**config.mk**
```make
export PLATFORM = ihp-sg13g2
export DESIGN_NAME = result_drain
export DESIGN_NICKNAME = d
export VERILOG_FILES = /design/src/rtl/nnoc_pkg.sv /design/src/rtl/drain_index_gen.sv /design/src/rtl/result_drain.sv
export SDC_FILE = /design/constraint.sdc
export NUM_CORES = 1
export LEC_CHECK = 0
export BUFFER_PORTS_ARGS = -buffer_cell sg13g2_buf_2
export CAP_MARGIN = 0
export CORE_MARGIN = 25
export CORE_UTILIZATION = 56
export DETAILED_ROUTE_END_ITERATION = 10
export PLACE_DENSITY = 0.95
export RECOVER_POWER = 50
export SKIP_LAST_GASP = 1
export SYNTH_ARGS = -nofsm -noshare
export SYNTH_HDL_FRONTEND = slang
export SYNTH_HIERARCHICAL = 1
export SYNTH_SLANG_ARGS = --single-unit
```
**constraint.sdc**
```tcl
create_clock -name clk -period 2.37 [get_ports clk]
set_clock_uncertainty 0.05 [all_clocks]
set_input_delay 0.3555 -clock clk [delete_from_list [all_inputs] [get_ports clk]]
set_output_delay 0.3555 -clock clk [all_outputs]
set_load 0.02 [all_outputs]
```
**src/rtl/nnoc_pkg.sv**
```systemverilog
// Shared constants and state encoding for the systolic core's NoC-facing blocks.
package nnoc_pkg;

  localparam int DIM     = 4;
  localparam int ENTRIES = DIM * DIM;
  localparam int ACC_W   = 32;

  typedef enum logic [1:0] {
    IDLE,
    STREAM,
    DONE
  } drain_state_t;

endpackage

```
**src/rtl/drain_index_gen.sv**
```systemverilog
// Maps a stream sequence number to a result-buffer entry index, row- or column-major.
module drain_index_gen #(
  parameter int DIM = nnoc_pkg::DIM
) (
  input  logic [3:0] seq_i,
  input  logic       col_major_i,
  output logic [3:0] idx_o,
  output logic       last_o
);

  localparam int ENTRIES = DIM * DIM;

  // Column-major walks down each column: seq k picks row k%DIM of column k/DIM.
  always_comb begin
    if (col_major_i) begin
      idx_o = 4'(((int'(seq_i) % DIM) * DIM) + (int'(seq_i) / DIM));
    end else begin
      idx_o = seq_i;
    end
    last_o = (int'(seq_i) == ENTRIES - 1);
  end

endmodule

```
**src/rtl/result_drain.sv**
```systemverilog
// Snapshots the 4x4 accumulated results on capture and streams them over valid/ready.
module result_drain #(
  parameter int ACCUMULATE = nnoc_pkg::ACC_W,
  parameter int DIM        = nnoc_pkg::DIM
) (
  input  logic                            clk,
  input  logic                            reset,
  input  logic                            capture,
  input  logic                            col_major,
  input  logic [DIM*DIM*ACCUMULATE-1:0]   result_buffer,
  output logic [ACCUMULATE-1:0]           out_data,
  output logic [3:0]                      out_index,
  output logic                            out_valid,
  input  logic                            out_ready,
  output logic                            out_last,
  output logic                            busy,
  output logic                            done,
  output logic                            overrun
);

  import nnoc_pkg::*;

  localparam int ENTRIES_L = DIM * DIM;

  drain_state_t          state_q, state_d;
  logic [3:0]            seq_q, seq_d;
  logic                  col_major_q, col_major_d;
  logic                  overrun_q, overrun_d;
  logic [ACCUMULATE-1:0] snap_q [ENTRIES_L];
  logic [3:0]            idx;
  logic                  last_word;
  logic                  accept;

  drain_index_gen #(.DIM(DIM)) u_index_gen (
    .seq_i       (seq_q),
    .col_major_i (col_major_q),
    .idx_o       (idx),
    .last_o      (last_word)
  );

  always_ff @(posedge clk or negedge reset) begin
    if (!reset) begin
      state_q     <= IDLE;
      seq_q       <= '0;
      col_major_q <= 1'b0;
      overrun_q   <= 1'b0;
    end else begin
      state_q     <= state_d;
      seq_q       <= seq_d;
      col_major_q <= col_major_d;
      overrun_q   <= overrun_d;
    end
  end

  always_ff @(posedge clk or negedge reset) begin
    if (!reset) begin
      for (int i = 0; i < ENTRIES_L; i++) snap_q[i] <= '0;
    end else if (accept) begin
      for (int i = 0; i < ENTRIES_L; i++) snap_q[i] <= result_buffer[i*ACCUMULATE +: ACCUMULATE];
    end
  end

  // A capture is only honoured in IDLE; anywhere else it just flags overrun.
  always_comb begin
    state_d     = state_q;
    seq_d       = seq_q;
    col_major_d = col_major_q;
    overrun_d   = overrun_q;
    accept      = 1'b0;
    unique case (state_q)
      IDLE: begin
        if (capture) begin
          accept      = 1'b1;
          state_d     = STREAM;
          seq_d       = '0;
          col_major_d = col_major;
          overrun_d   = 1'b0;
        end
      end
      STREAM: begin
        if (capture) overrun_d = 1'b1;
        if (out_ready) begin
          seq_d = seq_q + 4'd1;
          if (last_word) state_d = DONE;
        end
      end
      DONE: begin
        if (capture) overrun_d = 1'b1;
        state_d = IDLE;
      end
      default: state_d = IDLE;
    endcase
  end

  assign out_valid = (state_q == STREAM);
  assign out_data  = out_valid ? snap_q[idx] : '0;
  assign out_index = out_valid ? idx : '0;
  assign out_last  = out_valid & last_word;
  assign busy      = (state_q != IDLE);
  assign done      = (state_q == DONE);
  assign overrun   = overrun_q;

endmodule

```
== Yosys cells after proc, flatten, opt, wreduce, memory -nomap -nowiden ==
Cells that the tools add are included.

* Shift-type cells: 0
* $lt $le $gt $ge: 1
* Mux-type cells: 18
* Multiply operators: 0
* Reduce and logical (&&, ||, !) cells: 9
* Equal/unequal tests: 7
* Add/sub/neg operators: 2
* Bitwise operators: 2
* Div/mod/pow operators: 0

{| class="wikitable"
|+ Operators by type and width
! kind !! count
|-
| 32-bit binary-select mux with 4-bit select || 1
|-
| 32-bit two-way mux || 3
|-
| 4-bit two-way mux || 4
|-
| 3-bit AND reduction || 3
|-
| 4-bit case mux with 2 select lines || 1
|-
| 2-bit two-way mux || 3
|-
| 2-bit by 1-bit inequality test with 1-bit output (second input constant) || 3
|-
| 2-bit nonzero test || 3
|-
| 5-bit greater-or-equal comparator (second input constant) || 1
|-
| 4-bit inverter with 5-bit output || 1
|-
| 4-bit by 1-bit adder with 4-bit output (second input constant) || 1
|-
| 4-bit by 2-bit adder with 4-bit output || 1
|-
| 4-bit by 1-bit == test with 1-bit output (second input constant) || 1
|-
| 1-bit two-way mux || 4
|-
| 2-bit case mux with 2 select lines || 1
|-
| 2-bit by 1-bit == test with 1-bit output (second input constant) || 1
|-
| 2-bit == test (second input constant) || 1
|-
| 2-bit zero test || 1
|-
| 2-bit inequality test (second input constant) || 1
|-
| 1-bit case mux with 2 select lines || 1
|-
| 2-bit AND reduction || 1
|-
| 2-bit OR reduction || 1
|-
| 1-bit bitwise AND || 1
|}

* Bits of input ports: 517
* Memories kept: 0
* Latch bits: 0
* Logic and storage cells: 59
* Memory bits (writable): 0
* Flip-flop bits (word level): 520
* Output and inout port bits: 41
* Bits in read-only memories: 0

== Longest topological paths before layout ==
Gate-level depths: netlist of run 1.

* Word-level depth: 7
* Depth in mapped cells: 10
* Depth with buffers taken out: 6

== By module ==
The synthesis of run 1 kept the hierarchy.

{| class="wikitable"
|+ By module, submodules not included
! module !! cells an instance !! area an instance (µm²) !! seq. area each (µm²) !! times used
|-
| result_drain || 1551 || 43791.1 || 25474.2 || 1
|-
| drain_index_gen || 5 || 87.1 || 0.0 || 1
|}

== Least setup slack after synthesis of run 1 ==
Ideal clock, no wire load.

* Kind: register to output
* Start point: reg col_major_q
* End point: out out_data[10]
* Stages on the path, launching flop included: 8
* Data required time: 1.964 ns
* Slack: 0.728 ns
* Arrival time: 1.236 ns
* Path buffers: 3
* Cell sequence: dfrbpq_1 > mux2_1 > buf_8 > buf_8 > buf_2 > mux4_1 > a22oi_1 > o21ai_1

* Longest elaborated chain between the ends: 6

{| class="wikitable"
|+ RTL lines
! item !! RTL line !! text
|-
| start: declaration || result_drain.sv:27 || <nowiki>logic col_major_q, col_major_d;</nowiki>
|-
| start signal: assignment || result_drain.sv:50 || <nowiki>col_major_q <= col_major_d;</nowiki>
|-
| 4-bit two-way mux || drain_index_gen.sv:15 || <nowiki>if (col_major_i) begin</nowiki>
|-
| net idx[2] || result_drain.sv:30 || <nowiki>logic [3:0] idx;</nowiki>
|-
| 4-bit inverter with 5-bit output (implied by the code) || result_drain.sv:96 || <nowiki>assign out_data = out_valid ? snap_q[idx] : '0;</nowiki>
|-
| 32-bit binary-select mux with 4-bit select || result_drain.sv:96 ||
|-
| 32-bit two-way mux (implied by the code) (2 in a row) || result_drain.sv:96 ||
|-
| 32-bit two-way mux || result_drain.sv:96 ||
|-
| end: declaration || result_drain.sv:11 || <nowiki>output logic [ACCUMULATE-1:0] out_data,</nowiki>
|}

The timed path passes the listed nets, and every way through them passes these cells. The select of a mux whose other input is x is not followed.

== Final worst setup path of run 1 ==
* Start point: reg col_major_q
* End point: out out_data[23]

The elaborated chain is that of the path after synthesis.

==> reports/metrics.yaml, run 1 <==
outcome: "finished, violations left"
violations: "max-fanout violations"
syn-num-nets: 2073
crit_path_end_kind: "output port"
relSlewSlack_pct: 84.7
placed_area_mm2: 0.0489
nWellTaps: 0
synth_comb_area_leader: "multiplexers"
nets: 2923
grt_max_degree: 17
ios: 558
drc_errors: 0
setup_violations: 0
cts_tree: "built"
ys_seq_area_share_pct: 58.1
critPathMaxFanout: 8
fin_crit_sh_pct: 99.2
finalNonFillerCells: 2419
synth_most_common_cell: "mux2_1"
fp.dieH_um: 330
p_leak_uw: 2.00
place_ws_ps: 99.1
clkTransAtPathRegs_ps: 20
grt_pass1_vias: 18373
synth_compound_area_share_pct: 4.36
antenna_cells: 0
drive_above_1_share_pct: 31.5
synth-seq-cells: 520
use_metal4_pct: 0.944
reg2reg_slack_ps: 310
fin_crit_ps: 2350
drv_slew: 0
grt_use_metal3_pct: 21.8
fin_util_pct: 70.2
finalHoldViolCount: 0
drv_fanout: 1
synth_top_area_cell: "dfrbpq_1"
yosysWarnings: 4
cts_made_buffers: 82
syn_to_final_growth_pct: 23.4
rsz0062_at_grt: "true"
cts_sinks: 520
worstHoldPathType: "in2reg"
whs_ps: 167
synthDistinctLibCells: 30
dieArea_mm2: 0.109
synth_mux_area_share_pct: 30.0
cp.arrival_ps: 1950
grt_pass1_wl_um: 166000
die_w_um: 330
powerDensity_mw_per_mm2: 832
cts-htree-levels: 4
synth-main-ff-cell: "dfrbpq_1"
drtPass1Iterations: 5
ys_top_cells_by_area: "dfrbpq_1 (58%), mux2_1 (22%), mux4_1 (8.3%)"
rows: 73
busiest_layer: "Metal2"
crit_type: "reg2out"
setup_ws_ps: 19.2
via_per_inst: 7.37
antenna_found_initial: 0
syn-instance-count: 1556
hpwl_um: 93000
clockBufferDepth: 3
synth_area_per_cell_um2: 28.2
start_kind: "register"
ys_top_cells_by_count: "mux2_1 (525), dfrbpq_1 (520), mux4_1 (96)"
place.gp.congestion: 0.628
clk_latency_ps: 320
wire_per_inst_um: 50.2
worst_pin_slew_ps: 385
synth_xor_area_share_pct: 0.0331
dp_cells: 2281
vias: 17825
cp.required_ps: 1960
port_buffers: 557
syn_area_mm2: 0.0439
fin_area_mm2: 0.0541
wl_um: 121000
core-area_mm2: 0.0771
grt-ovfl-total: 0
synthDominantCellAreaShare_pct: 58.1
fmax_mhz: 425
cap_violations: 0
ir_worst_vdd_v: 0.0157
first_iter_violations: 1611
initial_core_util_pct: 56.9
grt_use_total_pct: 13.9
metal2_usage_pct: 34.3
drtAntennaViolNets: 0
ctsRootBufferMaster: "buf_16"
synth-simple-area-share_pct: 2.12
==> what timing repair did <==
| action | CTS | global route |
|---|---|---|
| pin swaps | 14 | 34 |
| gates resized for setup | 33 | 65 |
| hold buffers | 0 | 0 |
| setup buffers | 12 | 29 |
| setup endpoints to repair | 31 | 32 |
==> kinds of logic after synthesis <==
logic type	Yosys count
simple gates	102
mux	621
buf+inv	124
xor+xnor	1
compound gates	188
flops	520
==> flip-flops by register name (all words and copies together), names as in the netlist <==
register and flops:
snap_q 512, col_major_q 1, state_q 2, overrun 1, seq_q 4
==> per-stage QoR <==
stage / setup TNS [ps] / total power (uW)
finish: 0 / 45000
global route: -580 / 46400
CTS: -47.1 / 43900
detailed placement: 0 / 34600
global placement: 0 / 34000
floorplan: 0 / 30000
==> worst paths after layout <==
kind / endpoint / startpoint / cells after the start
min: snap_q[39] / result_buffer[455] / 2
max reg2reg: snap_q[400] / state_q[0] / 7
min reg2reg: overrun / overrun / 2
max: out_data[23] / col_major_q / 13
min in group asynchronous: snap_q[346] / reset / 2
max in group asynchronous: seq_q[3] / reset / 5
==> final cells by class <==
type	instances	area [um2]
clock buffer	97	4400
fill	2817	23000
inverter	5	63.5
multi-input combinational	912	16100
sequential	520	25500
timing repair buffer	885	8110
==> layer usage <==
layer	wire [um]	vias to the layer above
Metal5	59	-
Metal4	8090	8
Metal3	53300	885
Metal2	59900	8854
Metal1	-	8078
==> where the power goes <==
group	switching (uW)	internal (uW)	total, uW
combinational	7920	8520	16400
sequential	1850	18000	19800
clock	2810	5930	8750
==> worst max-delay path, stage by stage (launching register included) <==
cell      delay [ps]
dfrbpq_2         200
mux2_2           200
buf_8            110
buf_16            80
buf_16            80
buf_8             70
nand2b_1          40
o21ai_1           60
a221oi_1         180
buf_2            130
buf_2             90
a21oi_2           30
o21ai_1          190
buf_2            160
==> layout by cell type, fill, tap and decap left out <==
cell type	synthesis	layout
nor3_2	0	1
a21oi_1	37	36
and2_1	6	5
a221oi_1	28	28
buf_16	3	100
and4_1	1	1
inv_1	2	2
buf_1	16	240
nand2b_2	2	2
nand2_1	4	4
dfrbpq_1	520	517
inv_2	1	1
nand3_1	5	5
nor3_1	10	9
buf_4	17	22
o21ai_1	91	91
and2_2	0	1
dfrbpq_2	0	3
nor2_1	9	8
nor2b_1	1	1
nor2_2	3	4
inv_4	1	1
xor2_1	1	1
or2_1	1	1
mux2_2	0	4
buf_2	11	600
a22oi_1	32	32
nand2_2	2	2
and3_1	1	1
mux4_1	96	96
nand2b_1	57	57
inv_16	1	1
mux2_1	525	521
a21oi_2	0	1
buf_8	72	20
Note: power is estimated with default switching activity, not from simulation.
==> inputs of run 2 (changes only) <==
--- a/config.mk
+++ b/config.mk
@@ -5,15 +5,16 @@
 export SDC_FILE = /design/constraint.sdc
 export NUM_CORES = 1
 export LEC_CHECK = 0
+export ABC_AREA = 1
 export BUFFER_PORTS_ARGS = -buffer_cell sg13g2_buf_2
 export CAP_MARGIN = 0
 export CORE_MARGIN = 25
 export CORE_UTILIZATION = 56
 export DETAILED_ROUTE_END_ITERATION = 10
+export MAX_ROUTING_LAYER = Metal4
 export PLACE_DENSITY = 0.95
 export RECOVER_POWER = 50
 export SKIP_LAST_GASP = 1
 export SYNTH_ARGS = -nofsm -noshare
 export SYNTH_HDL_FRONTEND = slang
-export SYNTH_HIERARCHICAL = 1
 export SYNTH_SLANG_ARGS = --single-unit
==> reports/metrics.yaml, run 2 <==
cts_tree: "built"  # unchanged
first_iter_violations: 2166  # was 1611
antenna_found_initial: 1  # was 0
clkTransAtPathRegs_ps: 20  # about the same
crit_type: "reg2out"  # unchanged
outcome: "finished, violations left"  # unchanged
rsz0062_at_grt: "true"  # unchanged
syn-instance-count: 2360  # was 1556
fin_crit_ps: 2250  # was 2350 ps
synth_most_common_cell: "dfrbpq_1"  # was mux2_1
yosysWarnings: 1  # was 4
grt-ovfl-total: 0  # unchanged
worstHoldPathType: "in2reg"  # unchanged
dieArea_mm2: 0.116  # was 0.109 mm2
cts-htree-levels: 4  # unchanged
fp.dieH_um: 340  # was 330 um
largest_register_ffs: 512  # unchanged
place.gp.congestion: 0.801  # was 0.628
placed_area_mm2: 0.0528  # was 0.0489 mm2
drv_fanout: 1  # unchanged
synthDistinctLibCells: 25  # was 30
drive_above_1_share_pct: 25.8  # was 31.5%
clk_latency_ps: 320  # about the same
crit_buf_inv: 5  # was 7
synthDominantCellAreaShare_pct: 54.0  # was 58.1%
powerDensity_mw_per_mm2: 753  # was 832 mW/mm2
via_per_inst: 7.00  # was 7.37
ios: 558  # unchanged
mostFrequentLayoutCells: "buf_2 (632), dfrbpq_1 (518), mux2_1 (444)"  # was buf_2 (600), mux2_1 (521), dfrbpq_1 (517)
syn_area_mm2: 0.0472  # was 0.0439 mm2
vias: 22718  # was 17.8k
cp.required_ps: 1960  # about the same
setup_ws_ps: 121  # was 19.2 ps
grt_max_degree: 17  # unchanged
nets: 3749  # was 2923
fmax_mhz: 445  # was 425 MHz
antenna_cells: 0  # unchanged
die_w_um: 340  # was 330 um
synth-main-ff-cell: "dfrbpq_1"  # unchanged
power_uw: 43300  # was 45000 uW
filler_cell_count: 3268  # was 2817
crit_path_end_kind: "output port"  # unchanged
ctsRootBufferMaster: "buf_16"  # unchanged
cp.arrival_ps: 1840  # was 1950 ps
wl_um: 136000  # was 121000 um
cap_violations: 0  # unchanged
ir_worst_vdd_v: 0.00992  # was 0.0157 V
crit_chain: "nand2_2, nand2_2, buf_8, buf_2, buf_2, buf_1, nand2b_1, nand3_1, nand3_1, nand3_1, nand2_1, buf_2"  # was mux2_2, buf_8, buf_16, buf_16, buf_8, nand2b_1, o21ai_1, a221oi_1, buf_2, buf_2, a21oi_2, o21ai_1, buf_2
start_kind: "register"  # unchanged
ys_top_cells_by_area: "dfrbpq_1 (54%), mux2_1 (17%), nand3_1 (8.2%)"  # was dfrbpq_1 (58%), mux2_1 (22%), mux4_1 (8.3%)
drc_errors: 0  # unchanged
regArea_mm2: 0.0255  # about the same
drv_slew: 0  # unchanged
relSlewSlack_pct: 76.5  # was 84.7%
fin_crit_sh_pct: 94.9  # was 99.2%
ys_top_cells_by_count: "dfrbpq_1 (520), mux2_1 (444), nand3_1 (426)"  # was mux2_1 (525), dfrbpq_1 (520), mux4_1 (96)
drtPass1Iterations: 5  # unchanged
synth-seq-cells: 520  # unchanged
grt_use_total_pct: 20.3  # was 13.9%
violations: "max-fanout violations"  # unchanged
syn-num-nets: 2877  # was 2073
cts_made_buffers: 82  # unchanged
fin_util_pct: 69.1  # was 70.2%
core-area_mm2: 0.0832  # was 0.0771 mm2
p_leak_uw: 2.17  # was 2.00 uW
syn_to_final_growth_pct: 21.8  # was 23.4%
slowest_stage: "dfrbpq_2"  # unchanged
final_common_cell: "buf_2"  # unchanged
slowest_delay_ps: 250  # was 200 ps
hpwl_um: 107000  # was 93000 um
drtAntennaViolNets: 0  # unchanged
crit_family: "buffers and inverters"  # unchanged
fin_area_mm2: 0.0575  # was 0.0541 mm2
synth_area_per_cell_um2: 20.0  # was 28.2 um2
synth_top_area_cell: "dfrbpq_1"  # unchanged
grt_pass1_wl_um: 193000  # was 166000 um
place_ws_ps: 188  # was 99.1 ps
clockBufferDepth: 3  # unchanged
reg.largest.list: "snap_q x512, seq_q x4, state_q x2"  # unchanged
rows: 76  # was 73
top_register: "snap_q"  # unchanged
initial_core_util_pct: 56.8  # was 56.9%
multi_input_area_mm2: 0.0184  # was 0.0161 mm2
wire_per_inst_um: 41.9  # was 50.2 um
nWellTaps: 0  # unchanged
port_buffers: 557  # unchanged
ys_seq_area_share_pct: 54.0  # was 58.1%
finalHoldViolCount: 0  # unchanged
cts_sinks: 520  # unchanged
grt_pass1_vias: 22671  # was 18.4k
critPathMaxFanout: 7  # was 8
setup_violations: 0  # unchanged
worst_pin_slew_ps: 589  # was 385 ps
==> run 2: cell types whose count changed after synthesis, moves of 25 or more <==
cell,previous run,this run
buf_4,17,64
buf_8,72,33
nand2b_1,57,354
buf_2,11,69
inv_1,2,79
mux4_1,96,0
a221oi_1,28,0
nand3_1,5,426
nand2b_2,2,27
nand2_1,4,106
mux2_1,525,444
a22oi_1,32,2
o21ai_1,91,116
==> run 2: path summary, 6_finish.rpt <==
kind | startpoint | to | slack, ps | cells past startpoint
max | col_major_q | out_data[29] | 120 | 12
min in group asynchronous | reset | snap_q[190] | 490 | 1
max in group asynchronous | reset | snap_q[507] | 800 | 5
max reg2reg | state_q[0] | snap_q[99] | 310 | 7
min | result_buffer[193] | snap_q[289] | 150 | 3
min reg2reg | snap_q[71] | snap_q[71] | 250 | 2
==> run 2: cell families after synthesis <==
group / count (synthesis) / synth area share (%)
simple gates: 956 / 18.5
mux: 444 / 17.1
flops: 520 / 54.0
buf+inv: 270 / 7.02
compound gates: 170 / 3.47
==> run 2: area by class of cell <==
class / instances / area share [%]
sequential: 520 / 44.3
multi-input combinational: 1570 / 32.1
clock buffer: 97 / 7.66
inverter: 86 / 0.884
timing repair buffer: 972 / 15.0
==> run 2: worst min-delay path, cell delays in order <==
cell and delay, ps:
buf_2 60, nand2_1 40, o21ai_1 40
==> run 2: stage by stage <==
| step | hold slack, ps | setup TNS, ps | std cells |
|---|---|---|---|
| 2_1_floorplan | 229 | 0 | 2360 |
| 3_3_place_gp | 238 | 0 | 3143 |
| 3_5_place_dp | 246 | 0 | 3143 |
| 4_1_cts | 96.1 | -77.8 | 3243 |
| 5_1_grt | 98.3 | -27.0 | 3245 |
| 6_report | 149 | 0 | 3245 |
==> run 2: power breakdown <==
part	switching, uW	total [uW]	internal [uW]
clock	2850	8790	5930
combinational	7700	14800	7080
sequential	1810	19700	17900
total	12400	43300	30900
==> run 2: routing by layer <==
| layer | GRT usage (%) | share of wire [%] | vias up | routed length, um |
|---|---|---|---|---|
| Metal1 | - | - | 10268 | - |
| Metal2 | 36.2 | 49 | 10990 | 66400 |
| Metal5 | - | 0 | - | 0 |
| Metal3 | 21.9 | 42 | 1460 | 56900 |
| Metal4 | 2.57 | 9.3 | 0 | 12600 |
==> run 2: repair_timing <==
| item | in CTS | in global routing |
|---|---|---|
| setup buffers | 3 | 2 |
| hold buffers | 0 | 0 |
| hold endpoints to repair | 0 | 0 |
| endpoints found under the setup margin | 32 | 32 |
| gates resized for setup | 19 | 62 |
| pin swaps | 7 | 18 |
==> inputs of run 3 (changes only) <==
--- a/config.mk
+++ b/config.mk
@@ -6,8 +6,9 @@
 export NUM_CORES = 1
 export LEC_CHECK = 0
 export ABC_AREA = 1
-export BUFFER_PORTS_ARGS = -buffer_cell sg13g2_buf_2
+export BUFFER_PORTS_ARGS = -buffer_cell sg13g2_buf_4
 export CAP_MARGIN = 0
+export CORE_ASPECT_RATIO = 1.5
 export CORE_MARGIN = 25
 export CORE_UTILIZATION = 56
 export DETAILED_ROUTE_END_ITERATION = 10
==> reports/metrics.yaml, run 3 (synthesis gave the netlist of run 2 again) <==
outcome: "finished, violations left"  # unchanged
violations: "max-fanout violations, negative setup slack"  # was max-fanout violations
grt_pass1_wl_um: 202000  # was 193000 um
hpwl_um: 111000  # was 107000 um
relSlewSlack_pct: 83.8  # was 76.5%
cap_violations: 0  # unchanged
start_kind: "register"  # unchanged
wl_um: 153000  # was 136000 um
grt_pass1_vias: 22875  # was 22.7k
cp.arrival_ps: 1970  # was 1840 ps
crit_chain: "buf_8, nand2_2, o21ai_1, buf_2, buf_8, buf_2, buf_4, nand3_1, nand3_1, nand3_1, nand2_1, buf_4"  # was nand2_2, nand2_2, buf_8, buf_2, buf_2, buf_1, nand2b_1, nand3_1, nand3_1, nand3_1, nand2_1, buf_2
rsz0062_at_grt: "true"  # unchanged
crit_path_end_kind: "output port"  # unchanged
ctsRootBufferMaster: "buf_16"  # unchanged
die_w_um: 287  # was 340 um
metal2_length_um: 72300  # was 66400 um
reg2reg_slack_ps: 300  # was 310 ps
setup_violations: 1  # was 0
p_leak_uw: 2.06  # was 2.17 uW
clk_latency_ps: 330  # was 320 ps
final_common_cell: "buf_4"  # was buf_2
ir_worst_vdd_v: 0.0320  # was 0.00992 V
finalHoldViolCount: 0  # unchanged
drv_slew: 0  # unchanged
mostFrequentLayoutCells: "buf_4 (578), dfrbpq_1 (517), mux2_1 (444)"  # was buf_2 (632), dfrbpq_1 (518), mux2_1 (444)
port_buffers: 557  # unchanged
fp.dieH_um: 406  # was 340 um
grt_use_total_pct: 21.5  # was 20.3%
cpMostUsedCell: "nand3_1"
dieArea_mm2: 0.116  # about the same
regArea_mm2: 0.0255  # about the same
worstHoldPathType: "in2reg"  # unchanged
cts_sinks: 520  # unchanged
first_iter_violations: 2609  # was 2166
dr_wl_metal3_um: 63300  # was 56900 um
fmax_mhz: 421  # was 445 MHz
rows: 93  # was 76
grt-ovfl-total: 0  # unchanged
clkTransAtPathRegs_ps: 30  # was 20 ps
antenna_cells: 0  # unchanged
via_per_inst: 7.41  # was 7.00
fin_crit_ps: 2380  # was 2250 ps
crit_type: "reg2out"  # unchanged
slowest_stage: "dfrbpq_2"  # unchanged
dp_cells: 3130  # was 3143
drtPass1Iterations: 5  # unchanged
vias: 24091  # was 22.7k
worst_pin_slew_ps: 407  # was 589 ps
place.gp.congestion: 0.829  # was 0.801
ios: 558  # unchanged
nets: 3757  # was 3749
reg.largest.list: "snap_q x512, seq_q x4, state_q x2"  # unchanged
nWellTaps: 0  # unchanged
grt_max_degree: 17  # unchanged
multi_input_area_mm2: 0.0185  # was 0.0184 mm2
finalNonFillerCells: 3253  # was 3245
whs_ps: 141  # was 149 ps
cts-htree-levels: 4  # unchanged
cp.required_ps: 1960  # about the same
cts_tree: "built"  # unchanged
route.metal4.wl_um: 16900  # was 12600 um
wire_per_inst_um: 46.9  # was 41.9 um
powerDensity_mw_per_mm2: 740  # was 753 mW/mm2
drive_above_1_share_pct: 27.8  # was 25.8%
drtAntennaViolNets: 0  # unchanged
power_uw: 45700  # was 43300 uW
syn_to_final_growth_pct: 30.7  # was 21.8%
antenna_found_initial: 0  # was 1
core-area_mm2: 0.0830  # was 0.0832 mm2
top_register: "snap_q"  # unchanged
setup_ws_ps: -7.83  # was 121 ps
initial_core_util_pct: 56.8  # about the same
fin_crit_sh_pct: 100  # was 94.9%
filler_cell_count: 2799  # was 3268
drc_errors: 0  # unchanged
clockBufferDepth: 3  # unchanged
drv_fanout: 1  # unchanged
critPathMaxFanout: 8  # was 7
slowest_delay_ps: 260  # was 250 ps
largest_register_ffs: 512  # unchanged
cts_made_buffers: 82  # unchanged
run 3: per-stage QoR:
stage,util [%],worst slack [ps],setup TNS (ps),cell area (um2)
2_1_floorplan,-,833,0,47200
3_3_place_gp,67.1,209,0,55700
3_5_place_dp,67.1,146,0,55700
4_1_cts,72.7,-3.89,-8.38,60400
5_1_grt,74.3,-163,-1650,61700
6_report,74.3,-7.83,-7.83,61700
run 3: path summary, 6_finish.rpt:
| check | cells past startpoint | end | start |
|---|---|---|---|
| min reg2reg | 1 | snap_q[220] | snap_q[220] |
| max reg2reg | 9 | snap_q[320] | state_q[1] |
| max in group asynchronous | 5 | snap_q[402] | reset |
| max | 12 | out_data[22] | col_major_q |
| min in group asynchronous | 2 | snap_q[91] | reset |
| min | 3 | snap_q[56] | result_buffer[472] |
run 3: power by group:
| group | switching [uW] | internal (uW) |
|---|---|---|
| combinational | 8560 | 8470 |
| sequential | 1890 | 17900 |
| clock | 2920 | 5940 |
run 3: metal layers:
metal,vias to the layer above,part of all wire [%],global-route usage (%)
Metal5,-,0,-
Metal4,0,11,2.60
Metal3,2044,42,23.1
Metal2,11756,47,38.6
Metal1,10291,-,-
run 3: final cells by class:
cell class	instances	share of cell area, %
Inverter	86	0.856
Timing Repair Buffer	980	20.7
Sequential cell	520	41.3
Multi-Input combinational cell	1570	30.0
Clock buffer	97	7.13
run 3: critical path, delay by kind of cell (launching register included):
family                 cells  cell delay, ps
AO/OA/AOI/OAI              1              40
buffers and inverters      6             760
flip-flops                 1             260
AND/OR/NAND/NOR            5             580
run 3: what timing repair did:
item	CTS	global route
resized for setup	55	189
hold buffers	0	0
hold endpoints to repair	0	0
pin swaps	20	86
endpoints found under the setup margin	32	32
setup buffers	4	23
